`src/rtl/ppu_pkg.sv`:
```
// Shared PPU-side definitions: framebuffer geometry, pixel type and the
// frame-writer state encoding.
package ppu_pkg;

   localparam int H_PIXELS      = 160;
   localparam int V_LINES       = 144;
   localparam int FB_BANK_DEPTH = 23040;

   typedef logic [1:0] pixel_t;

   typedef enum logic [1:0] {
      WaitSync = 2'd0,
      Active   = 2'd1,
      LineEnd  = 2'd2,
      FrameEnd = 2'd3
   } LcdWriterState;

endpackage

```
`src/rtl/lcd_frame_writer.sv`:
```
// Writes the PPU pixel stream into a double-buffered framebuffer, tracking
// line/frame boundaries from the blanking strobes and flipping banks per frame.
//
// state    | meaning
// WaitSync | after reset, ignore everything until the first vblank
// Active   | accepting pixels of the current line
// LineEnd  | line full, waiting for hblank
// FrameEnd | last line done, waiting for vblank to flip banks
module lcd_frame_writer #(
   parameter int H_PIXELS = ppu_pkg::H_PIXELS,
   parameter int V_LINES  = ppu_pkg::V_LINES,
   parameter int PIXEL_W  = 2
) (
   input  logic               clk_in,
   input  logic               rst_in,
   input  logic               pixel_valid_in,
   input  logic [PIXEL_W-1:0] pixel_in,
   input  logic               hblank_in,
   input  logic               vblank_in,
   output logic               fb_we_out,
   output logic [15:0]        fb_addr_out,
   output logic [PIXEL_W-1:0] fb_data_out,
   output logic               disp_bank_out,
   output logic               frame_done_out,
   output logic               sync_err_out
);
   import ppu_pkg::*;

   localparam logic [7:0]  X_LAST   = 8'(H_PIXELS - 1);
   localparam logic [7:0]  Y_LAST   = 8'(V_LINES - 1);
   localparam logic [14:0] ROW_STEP = 15'(H_PIXELS);
   localparam logic [15:0] BANK_OFF = 16'(H_PIXELS * V_LINES);

   LcdWriterState state, state_n, state_mid;
   logic [7:0]    x, x_n, x_mid;
   logic [7:0]    y, y_n;
   logic [14:0]   row, row_n;
   logic          bank, bank_n;
   logic          err_n;
   logic          we_n;
   logic [15:0]   addr_n;
   logic [PIXEL_W-1:0] data_n;
   logic          done_n;

   always_ff @(posedge clk_in or posedge rst_in) begin
      if (rst_in) begin
         state          <= WaitSync;
         x              <= '0;
         y              <= '0;
         row            <= '0;
         bank           <= 1'b0;
         sync_err_out   <= 1'b0;
         fb_we_out      <= 1'b0;
         fb_addr_out    <= '0;
         fb_data_out    <= '0;
         frame_done_out <= 1'b0;
      end else begin
         state          <= state_n;
         x              <= x_n;
         y              <= y_n;
         row            <= row_n;
         bank           <= bank_n;
         sync_err_out   <= err_n;
         fb_we_out      <= we_n;
         fb_addr_out    <= addr_n;
         fb_data_out    <= data_n;
         frame_done_out <= done_n;
      end
   end

   always_comb begin
      state_mid = state;
      x_mid     = x;
      state_n   = state;
      x_n       = x;
      y_n       = y;
      row_n     = row;
      bank_n    = bank;
      err_n     = sync_err_out;
      we_n      = 1'b0;
      addr_n    = fb_addr_out;
      data_n    = fb_data_out;
      done_n    = 1'b0;

      // Pixel first; any strobe this cycle is judged against the post-pixel state.
      if (pixel_valid_in) begin
         case (state)
            Active: begin
               we_n   = 1'b1;
               addr_n = (bank ? BANK_OFF : 16'd0) + 16'(row) + 16'(x);
               data_n = pixel_in;
               if (x == X_LAST) begin
                  x_mid     = '0;
                  state_mid = LineEnd;
               end else begin
                  x_mid = x + 8'd1;
               end
            end
            LineEnd, FrameEnd: err_n = 1'b1;
            default: ;
         endcase
      end

      state_n = state_mid;
      x_n     = x_mid;

      if (vblank_in) begin
         case (state_mid)
            Active, LineEnd: err_n = 1'b1;
            FrameEnd: begin
               bank_n = ~bank;
               done_n = 1'b1;
            end
            default: ;
         endcase
         state_n = Active;
         x_n     = '0;
         y_n     = '0;
         row_n   = '0;
      end else if (hblank_in && (state_mid == Active || state_mid == LineEnd)) begin
         if (state_mid == Active)
            err_n = 1'b1;
         x_n = '0;
         if (y == Y_LAST) begin
            state_n = FrameEnd;
         end else begin
            y_n     = y + 8'd1;
            row_n   = row + ROW_STEP;
            state_n = Active;
         end
      end
   end

   assign disp_bank_out = ~bank;

endmodule

```
`config.mk`:
```
export PLATFORM = ihp-sg13g2
export DESIGN_NAME = lcd_frame_writer
export DESIGN_NICKNAME = d
export VERILOG_FILES = /design/src/rtl/ppu_pkg.sv /design/src/rtl/lcd_frame_writer.sv
export SDC_FILE = /design/constraint.sdc
export NUM_CORES = 1
export LEC_CHECK = 0
export ABC_AREA = 1
export BUFFER_PORTS_ARGS = -buffer_cell sg13g2_buf_2
export CAP_MARGIN = 40
export CORE_ASPECT_RATIO = 1.1
export CORE_MARGIN = 30
export CORE_UTILIZATION = 40
export CTS_CLUSTER_SIZE = 8
export DETAILED_ROUTE_END_ITERATION = 6
export GPL_ROUTABILITY_DRIVEN = 0
export GPL_TIMING_DRIVEN = 0
export PLACE_DENSITY_LB_ADDON = 0.25
export SYNTH_ARGS = -nofsm -noshare
export SYNTH_HDL_FRONTEND = slang
export SYNTH_SLANG_ARGS = --single-unit
```
`constraint.sdc`:
```
create_clock -name clk_in -period 3.2 [get_ports clk_in]
set_input_delay 0.8 -clock clk_in [delete_from_list [all_inputs] [get_ports clk_in]]
set_output_delay 0.8 -clock clk_in [all_outputs]
set_load 0.01 [all_outputs]
```
`ihp-sg13g2_excerpts/config.mk`:
```
# Excerpt of ihp-sg13g2/config.mk
# The design's config.mk overrides what is set with ?=.
export DONT_USE_CELLS += \
sg13g2_lgcp_1 \
sg13g2_sighold \
sg13g2_slgcp_1 \
sg13g2_dfrbp_2
export IO_PLACER_V ?= Metal2
export IO_PLACER_H ?= Metal3
export CORE_MARGIN ?= 17.5
export PLACE_DENSITY ?= 0.65
export MIN_ROUTING_LAYER    ?= Metal2
export MAX_ROUTING_LAYER    ?= Metal5
```
`ihp-sg13g2_excerpts/tech.lef`:
```
# Excerpt of ihp-sg13g2/lef/sg13g2_tech.lef
LAYER Metal1
  TYPE ROUTING ;
  DIRECTION HORIZONTAL ;
  PITCH 0.42 ;
  WIDTH 0.16 ;
END Metal1
LAYER Metal2
  TYPE ROUTING ;
  DIRECTION VERTICAL ;
  PITCH 0.48 ;
  WIDTH 0.20 ;
END Metal2
LAYER Metal3
  TYPE ROUTING ;
  DIRECTION HORIZONTAL ;
  PITCH 0.42 ;
  WIDTH 0.20 ;
END Metal3
LAYER Metal4
  TYPE ROUTING ;
  DIRECTION VERTICAL ;
  PITCH 0.48 ;
  WIDTH 0.20 ;
END Metal4
LAYER Metal5
  TYPE ROUTING ;
  DIRECTION HORIZONTAL ;
  PITCH 0.42 ;
  WIDTH 0.20 ;
END Metal5
# Excerpt of ihp-sg13g2/lef/sg13g2_stdcell.lef
SITE CoreSite
  CLASS CORE ;
  SIZE 0.48 BY 3.78 ;
END CoreSite
```
`ihp-sg13g2_excerpts/setRC.tcl`:
```
# Excerpt of ihp-sg13g2/setRC.tcl
# Resistance in kohm and capacitance in pF, per um of wire. Final timing uses extracted values instead.
set_layer_rc -layer Metal2 -resistance 2.53519E-03 -capacitance 1.69121E-04
set_layer_rc -layer Metal3 -resistance 1.54329E-03 -capacitance 1.82832E-04
set_layer_rc -layer Metal4 -resistance 6.31424E-04 -capacitance 1.66454E-04
set_layer_rc -layer Metal5 -resistance 6.84051E-04 -capacitance 8.57431E-05
set_wire_rc -signal -resistance 2.07259E-03 -capacitance 1.73072E-04
set_wire_rc -clock -resistance 2.48603E-03 -capacitance 1.44812E-04
```
`ihp-sg13g2_excerpts/cells.lib`:
```
/* Parts of the Liberty data used for synthesis and timing (excerpt, values as in the source). It
   holds, for a selection of cell families, the type with the most instances after synthesis of run
   1. It also covers part of the worst setup path after layout of run 1. Delay tables are given for
   some arcs of that path, cut to the rows and columns near its slews and loads. Everything else is
   left out. */
/* ihp-sg13g2/lib/sg13g2_stdcell_typ_1p20V_25C.lib */
library (sg13g2_stdcell_typ_1p20V_25C) {
  delay_model : table_lookup;
  capacitive_load_unit (1,pf);
  leakage_power_unit : "1pW";
  time_unit : "1ns";
  voltage_unit : "1V";
  nom_temperature : 25;
  nom_voltage : 1.2;
  operating_conditions (sg13g2_stdcell_typ_1p20V_25C) {
    process : 1;
    temperature : 25;
    voltage : 1.2;
  }
  lu_table_template (TIMING_DELAY_7x7ds1) {
    variable_1 : input_net_transition;
    variable_2 : total_output_net_capacitance;
  }
  cell (sg13g2_a21oi_1) {
    area : 9.072;
    cell_leakage_power : 114.477;
    pin (Y) {
      direction : "output";
      function : "!((A1*A2)+B1)";
      timing () {
        related_pin : "A1";
        timing_sense : negative_unate;
        timing_type : combinational;
        cell_fall (TIMING_DELAY_7x7ds1) {
          index_1 ("0.0186, 0.0966, 0.174");
          index_2 ("0.001, 0.0234");
          values ( \
            "0.0394872, 0.134277", \
            "0.0686326, 0.176287", \
            "0.0868663, 0.213236" \
          );
        }
      }
    }
    pin (A1) {
      direction : "input";
      capacitance : 0.00301392;
      rise_capacitance : 0.00298592;
      fall_capacitance : 0.00304192;
    }
    pin (A2) {
      direction : "input";
      capacitance : 0.00304949;
      rise_capacitance : 0.00309582;
      fall_capacitance : 0.00300316;
    }
    pin (B1) {
      direction : "input";
      capacitance : 0.00287829;
      rise_capacitance : 0.0029488;
      fall_capacitance : 0.00280779;
    }
  }
  cell (sg13g2_buf_2) {
    area : 9.072;
    pin (X) {
      direction : "output";
      function : "A";
      timing () {
        related_pin : "A";
        timing_sense : positive_unate;
        timing_type : combinational;
        cell_rise (TIMING_DELAY_7x7ds1) {
          index_1 ("0.0186, 0.0966, 0.174");
          index_2 ("0.001, 0.0468");
          values ( \
            "0.0560683, 0.126202", \
            "0.0935084, 0.164723", \
            "0.117733, 0.190429" \
          );
        }
      }
    }
    pin (A) {
      direction : "input";
      capacitance : 0.00261926;
      rise_capacitance : 0.002663;
      fall_capacitance : 0.00257552;
    }
  }
  cell (sg13g2_dfrbpq_1) {
    area : 48.9888;
    cell_leakage_power : 510.516;
    pin (Q) {
      direction : "output";
      function : "IQ";
    }
    pin (CLK) {
      direction : "input";
      capacitance : 0.00276968;
      rise_capacitance : 0.00296935;
      fall_capacitance : 0.00253673;
    }
    pin (D) {
      direction : "input";
      capacitance : 0.00141962;
      rise_capacitance : 0.00140953;
      fall_capacitance : 0.00142972;
    }
    pin (RESET_B) {
      direction : "input";
      capacitance : 0.00508666;
      rise_capacitance : 0.00509659;
      fall_capacitance : 0.00507838;
    }
    ff (IQ,IQN) {
      clear : "RESET_B'";
      clocked_on : "CLK";
      next_state : "D";
    }
  }
  cell (sg13g2_inv_1) {
    area : 5.4432;
    cell_leakage_power : 63.0032;
    pin (Y) {
      direction : "output";
      function : "!(A)";
      timing () {
        related_pin : "A";
        timing_sense : negative_unate;
        timing_type : combinational;
        cell_fall (TIMING_DELAY_7x7ds1) {
          index_1 ("0.0966, 0.174, 0.3294");
          index_2 ("0.001, 0.0234");
          values ( \
            "0.0396842, 0.11785", \
            "0.0504068, 0.151895", \
            "0.0639681, 0.20284" \
          );
        }
      }
    }
    pin (A) {
      direction : "input";
      capacitance : 0.00286745;
      rise_capacitance : 0.0029192;
      fall_capacitance : 0.00281571;
    }
  }
  cell (sg13g2_nand2_1) {
    area : 7.2576;
    cell_leakage_power : 81.2456;
    pin (Y) {
      direction : "output";
      function : "!(A*B)";
    }
    pin (A) {
      direction : "input";
      capacitance : 0.00288593;
      rise_capacitance : 0.00292764;
      fall_capacitance : 0.00284422;
    }
    pin (B) {
      direction : "input";
      capacitance : 0.00297812;
      rise_capacitance : 0.00309603;
      fall_capacitance : 0.0028602;
    }
  }
  cell (sg13g2_nand2_2) {
    area : 10.8864;
    pin (Y) {
      direction : "output";
      function : "!(A*B)";
      timing () {
        related_pin : "B";
        timing_sense : negative_unate;
        timing_type : combinational;
        cell_fall (TIMING_DELAY_7x7ds1) {
          index_1 ("0.0186, 0.0966, 0.174");
          index_2 ("0.001, 0.0468");
          values ( \
            "0.0335398, 0.133185", \
            "0.0573555, 0.170153", \
            "0.0707263, 0.201703" \
          );
        }
      }
    }
    pin (A) {
      direction : "input";
      capacitance : 0.00559162;
      rise_capacitance : 0.00568422;
      fall_capacitance : 0.00549903;
    }
    pin (B) {
      direction : "input";
      capacitance : 0.00571313;
      rise_capacitance : 0.00595231;
      fall_capacitance : 0.00547395;
    }
  }
  cell (sg13g2_nor2_1) {
    area : 7.2576;
    cell_leakage_power : 82.9235;
    pin (Y) {
      direction : "output";
      function : "!(A+B)";
    }
    pin (A) {
      direction : "input";
      capacitance : 0.00304068;
      rise_capacitance : 0.00301218;
      fall_capacitance : 0.00306918;
    }
    pin (B) {
      direction : "input";
      capacitance : 0.00291906;
      rise_capacitance : 0.00299277;
      fall_capacitance : 0.00284534;
    }
  }
  cell (sg13g2_nor3_1) {
    area : 9.072;
    pin (Y) {
      direction : "output";
      function : "!(A+B+C)";
      timing () {
        related_pin : "B";
        timing_sense : negative_unate;
        timing_type : combinational;
        cell_rise (TIMING_DELAY_7x7ds1) {
          index_1 ("0.0186, 0.0966");
          index_2 ("0.001, 0.0234");
          values ( \
            "0.0713288, 0.270165", \
            "0.0964829, 0.298894" \
          );
        }
      }
    }
    pin (A) {
      direction : "input";
      capacitance : 0.00301098;
      rise_capacitance : 0.00297013;
      fall_capacitance : 0.00305182;
    }
    pin (B) {
      direction : "input";
      capacitance : 0.00302226;
      rise_capacitance : 0.00301265;
      fall_capacitance : 0.00303188;
    }
    pin (C) {
      direction : "input";
      capacitance : 0.00289876;
      rise_capacitance : 0.00297618;
      fall_capacitance : 0.00282134;
    }
  }
}
```
# The excerpt's cells in the synthesized netlist of run 1
synth_cells_by_type:
  columns: ["cell", "count", "total_area_um2"]
  rows:
  - ["dfrbpq_1", 50, 2449.4]
  - ["nand2_1", 43, 312.1]
  - ["inv_1", 32, 174.2]
  - ["a21oi_1", 25, 226.8]
  - ["nor2_1", 24, 174.2]
  - ["nor3_1", 17, 154.2]
  - ["nand2_2", 8, 87.1]
  - ["buf_2", 2, 18.1]
  - ["types not in the excerpt (19)", 78, 834.5]
  - ["all cells", 279, 4430.7]

# Slew, load and delay along the final worst setup path of run 1
# Loads are pin plus wire capacitance. Wire resistance can move a delay away from a plain table lookup.
layout_path_start:
  path_type: "input to register"
  input_arrival_ns: 0.8000
layout_arcs:
  columns: ["cell", "pins", "edges", "wire_delay_in_ns", "input_slew_ns", "output_load_pF", "arc_delay_ns"]
  rows:
  - ["buf_4", "A -> X", "rise -> rise", 0.0001, 0.0002, 0.0224, 0.0782]
  - ["buf_1", "A -> X", "rise -> rise", 0.0003, 0.0374, 0.0422, 0.1756]
  - ["inv_1", "A -> Y", "rise -> fall", 0.0008, 0.1769, 0.0170, 0.1235]
  - ["nand2_2", "B -> Y", "fall -> rise", 0.0001, 0.0946, 0.0360, 0.1122]
  - ["nand2_2", "B -> Y", "rise -> fall", 0.0002, 0.0952, 0.0160, 0.0938]
  - ["inv_2", "A -> Y", "fall -> rise", 0.0001, 0.0639, 0.0182, 0.0576]
  - ["buf_2", "A -> X", "rise -> rise", 0.0002, 0.0503, 0.0148, 0.0924]
  - ["buf_1", "A -> X", "rise -> rise", 0.0001, 0.0414, 0.0382, 0.1665]
  - ["a21oi_1", "A1 -> Y", "rise -> fall", 0.0001, 0.1610, 0.0037, 0.0986]
  - ["nor3_1", "B -> Y", "fall -> rise", 0.0000, 0.0655, 0.0047, 0.1193]
layout_path_end:
  arrival_time_ns: 1.9196
  t_required_ns: 3.2947
  path_slack_ns: 1.3751

==> impl_metrics.py, run 1 <==
metrics = {
    "run_status": {
        "status": "finished, final reports clean",
    },
    "drt": {
        "ant_nets": 0,
        "route.metal4.wl_um": 70,
        "detail_route.first_pass.iterations": 4,
        "wl_per_cell_um": 21.72,
        "drc": 0,
        "via_per_inst": 5.533,
        "drt-metal2-wl_mm": 4.135,
        "wl_metal3_mm": 3.137,
        "wl_mm": 7.343,
        "vias": 1870,
        "drt_iter0_markers": 78,
    },
    "floorplan": {
        "core_um2": 10940,
        "nWellTaps": 0,
        "io_pins": 29,
        "design.die.area_um2": 27320,
        "rows": 29,
        "fp.dieW_um": 160.4,
        "die_h_um": 170.4,
        "initial_utilization_pct": 40.48,
    },
    "place": {
        "dpl.hpwl_mm": 5.845,
        "io_buffers": 27,
        "dp_slack_ns": 1.105,
    },
    "logic_synthesis": {
        "syn_area_um2": 4431,
        "synth_nets": 286,
        "syn_inst": 279,
        "ys_ff_latch": 50,
        "yosys_warnings": 1,
        "yosysSeqAreaShare_pct": 55.28,
        "ys.flop_type": "dfrbpq_1",
        "synth.avg_cell_area_um2": 15.88,
        "synth_cell_types": 27,
    },
    "grt": {
        "grt_overflow": 0,
        "grt_pass1_vias": 2004,
        "grt_max_degree": 9,
        "grt_antenna_before_repair": 0,
        "grt_usage_pct": 3.894,
        "grt_pass1_wl_mm": 12.07,
    },
    "cts": {
        "path_clk_slew_ns": 0.05,
        "cts_setup_buffers": 0,
        "numCtsBuffers": 9,
        "clockRootBuffer": "buf_4",
        "clk_latency_ns": 0.23,
        "cts_buffer_depth": 2,
        "cts_num_sinks": 50,
        "cts_tree": "built",
        "post_cts_resized": 0,
        "holdBufCountCts": 0,
        "cts_htree_levels": 3,
    },
    "setup_path": {
        "cp_slowest_stage_delay_ns": 0.18,
        "worstPathCellList": "buf_4, buf_1, inv_1, nand2_2, nand2_2, inv_2, buf_2, buf_1, a21oi_1, nor3_1",
        "crit_type": "input port to register",
        "crit_family": "buffers and inverters",
        "crit_arrival_ns": 1.92,
        "path_max_fanout": 8,
        "end_kind": "register",
        "cp_num_buf_inv": 6,
        "required_ns": 3.29,
        "cp-start-kind": "input port",
        "cpMaxStageDelayCell": "buf_1",
    },
    "power_and_ir_drop": {
        "p_clk_share_pct": 17.8,
        "vdd_ir_drop_max_v": 0.003104,
        "power_switching_uw": 270.2,
        "finalPower_mw": 1.385,
        "p_int_mw": 1.115,
        "combinationalPowerShare_pct": 13.8,
        "p_seq_share_pct": 68.4,
        "switching_share_pct": 19.50,
        "cellPowerDensity_nw_per_um2": 279.2,
        "p_leak_nw": 389.9,
    },
    "timing": {
        "relSlewSlack_pct": 89.71,
        "max_freq_mhz": 548.0,
        "worst_pin_slew_ns": 0.2581,
        "period_needed_ns": 1.825,
        "timing.final.hold_violations": 0,
        "finalSetupViolations": 0,
        "rsz0062_at_grt": "false",
        "finalSetupTns_ns": 0,
        "drv_fanout": 0,
        "fin_skew_ns": 0.003520,
        "slew_violations": 0,
        "fin_crit_sh_pct": 57.03,
        "setup_ws_ns": 1.375,
    },
    "hold_path": {
        "worstHoldPathType": "register to register",
    },
    "finish": {
        "diodes": 0,
        "layout_common_cells": "50 x dfrbpq_1, 43 x nand2_1, 38 x inv_1",
        "final_common_cell": "dfrbpq_1",
        "area_delta_synth_final_pct": 12.00,
        "fin_nets": 341,
        "layout-drive-gt1-share_pct": 16.27,
    },
    "job": {
        "max_cap_violations": 0,
    },
}
-- power by group through the flow --
stage	clock [mW]	combinational, mW	sequential (mW)
after detailed placement	0	0.196	0.960
after global routing	0.275	0.218	0.952
final	0.247	0.191	0.948
after floorplan	0	0.113	0.964
after CTS	0.254	0.197	0.948
after global placement	0	0.187	0.959
-- layer usage --
metal / GRT usage, % / vias up / share of wire, %
Metal3: 5.952 / 16 / 43
Metal4: 0 / 0 / 0.95
Metal2: 10.14 / 796 / 56
Metal5: 0 / - / 0
Metal1: - / 1058 / -
-- final timing paths --
path	startpoint	to	slack [ns]	depth (start not counted)
worst max-delay path	vblank_in	row[8]	1.38	10
worst min-delay path	fb_addr_out[15]	fb_addr_out[15]	0.30	2
worst max register to register	state[1]	fb_addr_out[13]	1.88	6
worst min register to register	fb_addr_out[15]	fb_addr_out[15]	0.30	2
max in group asynchronous	rst_in	x[6]	1.92	4
min in group asynchronous	rst_in	sync_err_out	0.95	3
-- cells in the mapped netlist, types with 4 or more instances --
| library cell | instances | area share (%) |
|---|---|---|
| nand3_1 | 13 | 2.7 |
| buf_1 | 4 | 0.66 |
| inv_2 | 4 | 0.66 |
| nor3_1 | 17 | 3.5 |
| xor2_1 | 5 | 1.6 |
| xnor2_1 | 6 | 2.0 |
| o21ai_1 | 17 | 3.5 |
| dfrbpq_1 | 50 | 55 |
| nand2_1 | 43 | 7.0 |
| a21oi_1 | 25 | 5.1 |
| nor2b_1 | 7 | 1.4 |
| nand2_2 | 8 | 2.0 |
| inv_1 | 32 | 3.9 |
| nor2_1 | 24 | 3.9 |
-- worst register-to-register path, stage by stage, from the launching register on --
cell and delay, ns:
dfrbpq_1 0.24, nor3_2 0.16, buf_1 0.13, buf_1 0.22
buf_1 0.16, buf_1 0.18, a21oi_1 0.10
-- sequential cells by signal (all words and copies together), names as in the netlist --
| name | flops |
|---|---|
| y | 8 |
| x | 8 |
| fb_we_out | 1 |
| fb_data_out | 2 |
| fb_addr_out | 16 |
| sync_err_out | 1 |
| row | 10 |
| frame_done_out | 1 |
| state | 2 |
| bank | 1 |
-- cell type report --
class	instances	area, µm²
buffer	7	61.69
clock inverter	6	32.66
sequential	50	2449
fill	680	5982
inverter	36	203.2
timing repair buffer	44	368.3
clock buffer	9	130.6
multi-input combinational	186	1716
-- per-stage QoR --
step                      util, %  std cells  cell area [µm²]  hold slack (ns)
after floorplan                 -        279             4431           0.2728
after global placement      42.72        306             4676           0.2814
after detailed placement    43.85        323             4799           0.2843
after CTS                   45.34        338             4962           0.2982
after global routing        45.34        338             4962           0.3051
final                       45.34        338             4962           0.2965
-- cell families (layout without fill, tap and decap cells) --
family | count (synthesis) | after routing | share of synthesized area (%)
compound gates | 46 | 46 | 9.704
simple gates | 126 | 126 | 24.20
mux | 3 | 3 | 1.229
flops | 50 | 50 | 55.28
xor+xnor | 11 | 11 | 3.604
buf+inv | 43 | 102 | 5.979
(Power assumes the default switching activity.)
==> run 2, diff against run 1 <==
Settings changed: ABC_AREA 1 to 0.
Clock period 3.2 ns to 1.5 ns, I/O delays scaled along.
==> run 2 against run 1 <==
  * First-iteration DRC count grew 1.3%
  * Sequential power grew 110%
  * Setup slack lost 1.2 ns
  * Flip-flop and latch count stayed put
  * Critical endpoint is now fb_addr_out[14]
  * Final cell count decreased by 7.1%
  * Die area grew 0.73%
  * Critical path depth decreased by 3
  * Largest power group unchanged
  * Total power is 110% higher
  * Combinational power increased by 91%
  * Count of clock-buffer cells in the layout did not move
  * Clock power rose by 120%
  * Wire length up 3.4%
==> impl_metrics.py, run 2 <==
metrics = {
    "run_status": {
        "status": "finished, final reports clean",
    },
    "finish": {
        "top_regs": "fb_addr_out (16), row (10)",
        "layout_common_cells": "50 x dfrbpq_1, 33 x nor2_1, 30 x nand2_1, 30 x buf_2, 22 x buf_1",
        "fin_area_um2": 5053,
        "final_common_cell": "dfrbpq_1",
        "max_flop_register": "fb_addr_out",
        "fin_nets": 317,
        "layout-drive-gt1-share_pct": 14.65,
        "area_delta_synth_final_pct": 12.75,
        "diodes": 0,
        "final_cells": 314,
        "largest_reg_flops": 16,
        "nFillCells": 646,
    },
    "cts": {
        "cts_htree_levels": 3,
        "holdBufCountCts": 0,
        "path_clk_slew_ns": 0.05,
        "cts_tree": "built",
        "clk_latency_ns": 0.24,
        "cts_buffer_depth": 2,
        "numCtsBuffers": 9,
        "clockRootBuffer": "buf_4",
        "cts_num_sinks": 50,
    },
    "timing": {
        "fin_crit_sh_pct": 90.86,
        "max_freq_mhz": 733.8,
        "slew_violations": 0,
        "fin_skew_ns": 0.004871,
        "period_needed_ns": 1.363,
        "finalSetupTns_ns": 0,
        "rsz0062_at_grt": "false",
        "finalSetupViolations": 0,
        "relSlewSlack_pct": 88.20,
        "setup_ws_ns": 0.1372,
        "drv_fanout": 0,
        "whs_ns": 0.2886,
        "timing.final.hold_violations": 0,
        "worst_pin_slew_ns": 0.2960,
    },
    "grt": {
        "grt_antenna_before_repair": 0,
        "grt_max_degree": 9,
        "grt_pass1_wl_mm": 12.33,
        "grt_usage_pct": 3.979,
        "grt_pass1_vias": 1933,
        "grt_overflow": 0,
    },
    "hold_path": {
        "worstHoldPathType": "register to register",
        "hold_path_end": "fb_addr_out[5]",
        "hold_path_depth": 2,
        "min_from": "fb_addr_out[5]",
    },
    "logic_synthesis": {
        "ys_ff_latch": 50,
        "synth.avg_cell_area_um2": 17.78,
        "ys_top_cells_by_count": "50 x dfrbpq_1, 33 x nor2_1, 31 x nand2_1",
        "syn_area_um2": 4482,
        "ys.flop_type": "dfrbpq_1",
        "synth_area_leader_cell": "dfrbpq_1",
        "syn_inst": 252,
        "yosysSeqAreaShare_pct": 54.66,
        "synth_nets": 259,
        "synthTopCellsByArea": "dfrbpq_1 55%, xnor2_1 6.5%, nor2_1 5.3%",
        "yosys_warnings": 1,
        "yosys.cell_count.top_type": "dfrbpq_1",
        "synth_cell_types": 26,
        "synth_top_area_share_pct": 54.66,
    },
    "drt": {
        "via_per_inst": 5.876,
        "wl_per_cell_um": 24.18,
        "wl_mm": 7.593,
        "vias": 1845,
        "ant_nets": 0,
        "drt_iter0_markers": 79,
        "drc": 0,
        "detail_route.first_pass.iterations": 3,
    },
    "floorplan": {
        "core_um2": 11000,
        "nWellTaps": 0,
        "design.die.area_um2": 27520,
        "io_pins": 29,
        "fp.dieW_um": 160.9,
        "die_h_um": 171.0,
        "initial_utilization_pct": 40.75,
        "rows": 29,
    },
    "place": {
        "placed_area_um2": 4852,
        "io_buffers": 28,
        "dpl.cell_count": 296,
        "dp_slack_ns": -0.09722,
        "dpl.hpwl_mm": 5.840,
    },
    "setup_path": {
        "ff2ff_path_depth": 7,
        "crit_type": "register to register",
        "end_kind": "register",
        "rr_startpoint": "x[5]",
        "regToRegEndpoint": "fb_addr_out[14]",
        "cpMaxStageDelayCell": "dfrbpq_1",
        "crit_arrival_ns": 1.48,
        "worstPathCellList": "a21o_1, a221oi_1, buf_2, a21oi_1, a221oi_1, mux2_1, nand3_1",
        "cp-start-kind": "register",
        "rrSetupSlack_ns": 0.14,
        "crit_start": "x[5]",
        "required_ns": 1.62,
        "crit_family": "compound AO/OA/AOI/OAI gates",
        "cp_num_buf_inv": 1,
        "cp_common_cell": "a221oi_1",
        "path_max_fanout": 8,
        "cp_slowest_stage_delay_ns": 0.25,
    },
    "job": {
        "max_cap_violations": 0,
    },
    "power_and_ir_drop": {
        "cellPowerDensity_nw_per_um2": 566.4,
        "p_leak_nw": 396.2,
        "vdd_ir_drop_max_v": 0.007963,
    },
}
[run 2: worst max path at each step]
stage                            to  slack, ns  cells past startpoint
detailed placement             x[5]       -0.1                      9
finish              fb_addr_out[14]       0.14                      7
CTS                            x[5]       0.05                      9
global placement    fb_addr_out[10]      -0.37                      2
global route                row[12]      0.006                      7
floorplan                      bank       0.04                      1
[run 2: timing repair]
| item | CTS | global route |
|---|---|---|
| endpoints found under the setup margin | 4 | 9 |
| setup buffers | 2 | 1 |
| pin swaps | 1 | 1 |
| resized for setup | 2 | 2 |
[run 2: through the flow]
| stage | util [%] | power (mW) |
|---|---|---|
| finish | 45.95 | 2.862 |
| global route | 45.95 | 2.987 |
| CTS | 45.80 | 2.888 |
| detailed placement | 44.12 | 2.363 |
| global placement | 43.06 | 2.343 |
| floorplan | - | 2.219 |
[run 2: logic make-up after synthesis]
logic type | share of synthesized area (%)
simple gates | 18.38
compound gates | 8.743
buf+inv | 3.320
flops | 54.66
mux | 3.239
xor+xnor | 11.66
[run 2: report_power, final]
group / switching (mW) / total, mW / internal [mW]
Clock: 0.299 / 0.532 / 0.233
Combinational: 0.191 / 0.365 / 0.173
Sequential: 0.0443 / 1.96 / 1.92
[run 2: worst min-delay path, cell delays in order, from the launching register on]
cell      delay, ns
dfrbpq_1       0.18
nand2_1        0.04
o21ai_1        0.04
[run 2: final cells by class]
type / count / area [µm²] / share of cell area [%]
flip-flops and latches: 50 / 2449 / 48.47
multi-input cells: 183 / 1896 / 37.52
repair buffers: 47 / 395.5 / 7.828
inverters: 11 / 59.88 / 1.185
clock buffers: 9 / 130.6 / 2.585
plain buffers: 8 / 88.91 / 1.759
clock inverters: 6 / 32.66 / 0.6463
[run 2: layer usage]
layer	wire [µm]	up-vias	track usage, %
Metal5	0	-	0
Metal2	4248	838	10.43
Metal1	-	1001	-
Metal3	3311	6	6.025
Metal4	34	0	0
==> run 3, diff against run 2 <==
Settings changed: PLACE_DENSITY_LB_ADDON 0.25 to unset.
==> run 3 against run 2 <==
  * Global-route usage is essentially flat
  * Sequential power is essentially flat
  * Sequential share of layout area is essentially flat
  * Wire length grew 0.54%
  * Core utilization is essentially flat
  * Clock power is essentially flat
  * Critical path type unchanged
  * Largest cell class unchanged
==> impl_metrics.py, run 3 (synthesis gave the netlist of run 2 again) <==
metrics = {
    "cts": {
        "cts_num_sinks": 50,
        "cts_htree_levels": 3,
        "clockRootBuffer": "buf_4",
        "clk_latency_ns": 0.24,
        "path_clk_slew_ns": 0.05,
        "cts_buffer_depth": 2,
        "holdBufCountCts": 0,
        "numCtsBuffers": 9,
        "cts_tree": "built",
    },
    "power_and_ir_drop": {
        "vdd_ir_drop_max_v": 0.004083,
        "p_leak_nw": 393.8,
        "cellPowerDensity_nw_per_um2": 567.1,
    },
    "floorplan": {
        "nWellTaps": 0,
        "design.die.area_um2": 27520,
        "rows": 29,
        "fp.dieW_um": 160.9,
        "io_pins": 29,
        "core_um2": 11000,
        "initial_utilization_pct": 40.75,
        "die_h_um": 171.0,
    },
    "drt": {
        "drc": 0,
        "via_per_inst": 5.879,
        "drt_iter0_markers": 94,
        "wl_per_cell_um": 24.23,
        "detail_route.first_pass.iterations": 4,
        "route.metal4.wl_um": 114,
        "drt-metal2-wl_mm": 4.537,
        "vias": 1852,
        "wl_mm": 7.634,
        "ant_nets": 0,
        "wl_metal3_mm": 2.982,
    },
    "timing": {
        "rsz0062_at_grt": "false",
        "period_needed_ns": 1.370,
        "fin_crit_sh_pct": 91.33,
        "max_freq_mhz": 730.0,
        "slew_violations": 0,
        "worst_pin_slew_ns": 0.3041,
        "drv_fanout": 0,
        "timing.final.hold_violations": 0,
        "relSlewSlack_pct": 87.87,
        "finalSetupViolations": 0,
        "fin_skew_ns": 0.007941,
    },
    "hold_path": {
        "worstHoldPathType": "register to register",
        "hold_path_end": "fb_addr_out[6]",
        "hold_path_depth": 2,
        "min_from": "fb_addr_out[6]",
    },
    "finish": {
        "diodes": 0,
        "nFillCells": 649,
        "final_common_cell": "dfrbpq_1",
        "max_flop_register": "fb_addr_out",
        "area_delta_synth_final_pct": 12.79,
        "fin_nets": 318,
        "largest_reg_flops": 16,
        "layout_common_cells": "50 x dfrbpq_1, 33 x nor2_1, 30 x nand2_1, 30 x buf_2, 23 x buf_1",
        "final_core_util_pct": 45.97,
        "layout-drive-gt1-share_pct": 14.29,
        "top_regs": "fb_addr_out (16), row (10)",
        "fin_area_um2": 5055,
    },
    "setup_path": {
        "cpMaxStageDelayCell": "a21oi_1",
        "cp-start-kind": "register",
        "path_max_fanout": 7,
        "end_kind": "register",
        "required_ns": 1.61,
        "crit_type": "register to register",
        "regToRegEndpoint": "y[2]",
        "rrSetupSlack_ns": 0.13,
        "crit_arrival_ns": 1.48,
        "cp_num_buf_inv": 0,
        "crit_family": "compound AO/OA/AOI/OAI gates",
        "cp_slowest_stage_delay_ns": 0.30,
        "path_depth": 6,
        "rr_startpoint": "state[0]",
        "ff2ff_path_depth": 6,
        "worstPathCellList": "nor2b_2, o21ai_1, a21oi_1, nand3_1, xor2_1, nor2_1",
    },
    "grt": {
        "grt_pass1_wl_mm": 12.23,
        "grt_max_degree": 9,
        "grt_antenna_before_repair": 0,
        "grt_overflow": 0,
        "grt_pass1_vias": 1908,
        "grt_usage_pct": 3.968,
    },
    "place": {
        "io_buffers": 28,
        "dpl.hpwl_mm": 5.933,
        "placed_area_um2": 4852,
    },
    "job": {
        "max_cap_violations": 0,
    },
    "run_status": {
        "status": "finished, final reports clean",
    },
}
==> run 3: cell types whose count changed in the layout (fill, tap and decap cells not counted), sizes merged <==
cell and change:
buf +1
==> run 3: cell type report <==
class,count,area [µm²],area share (%)
Buffer,8,88.91,1.759
Clock buffer,9,130.6,2.584
Clock inverter,6,32.66,0.6461
Inverter,11,59.88,1.184
Multi-Input combinational cell,183,1891,37.40
Sequential cell,50,2449,48.46
Timing Repair Buffer,48,402.8,7.968
==> run 3: worst max-delay path by stage <==
| stage | end | start | slack (ns) |
|---|---|---|---|
| final | y[2] | state[0] | 0.13 |
| after global routing | y[2] | state[0] | 0.0003 |
| after CTS | x[5] | state[0] | 0.02 |
| after detailed placement | x[5] | state[0] | -0.14 |
| after global placement | fb_addr_out[10] | rst_in | -0.35 |
| after floorplan | bank | rst_in | 0.04 |
==> run 3: what timing repair did <==
action	in CTS	in global routing
pin swaps	1	1
setup endpoints to repair	3	7
setup buffers	3	1
resized for setup	2	1
==> run 3: routing by layer <==
metal | part of all wire (%) | up-vias | GRT usage (%)
Metal1 | - | 1002 | -
Metal2 | 59 | 830 | 11.32
Metal3 | 39 | 20 | 5.318
Metal4 | 1.5 | 0 | 0
Metal5 | 0 | - | 0
==> run 3: worst min-delay path, cell delays in order (launching register included) <==
cell,delay [ns]
dfrbpq_1,0.18
nand2_1,0.04
o21ai_1,0.04
==> run 3: power by group <==
part           total (mW)  switching [mW]  internal (mW)
Sequential           1.96          0.0426           1.92
Combinational       0.373           0.199          0.173
Clock               0.530           0.297          0.233
Total                2.87           0.539           2.33
==> run 3: stage by stage <==
stage          TNS (ns)  cells  power [mW]  setup WS, ns  hold slack (ns)
6_report              0    315       2.867        0.1301           0.2872
5_1_grt               0    315       2.980     0.0002994           0.3070
4_1_cts               0    314       2.888       0.01954           0.2910
3_5_place_dp    -0.2608    296       2.364       -0.1389           0.2768
3_3_place_gp     -16.83    280       2.343       -0.3508           0.2726
2_1_floorplan         0    252       2.219       0.04258           0.2872
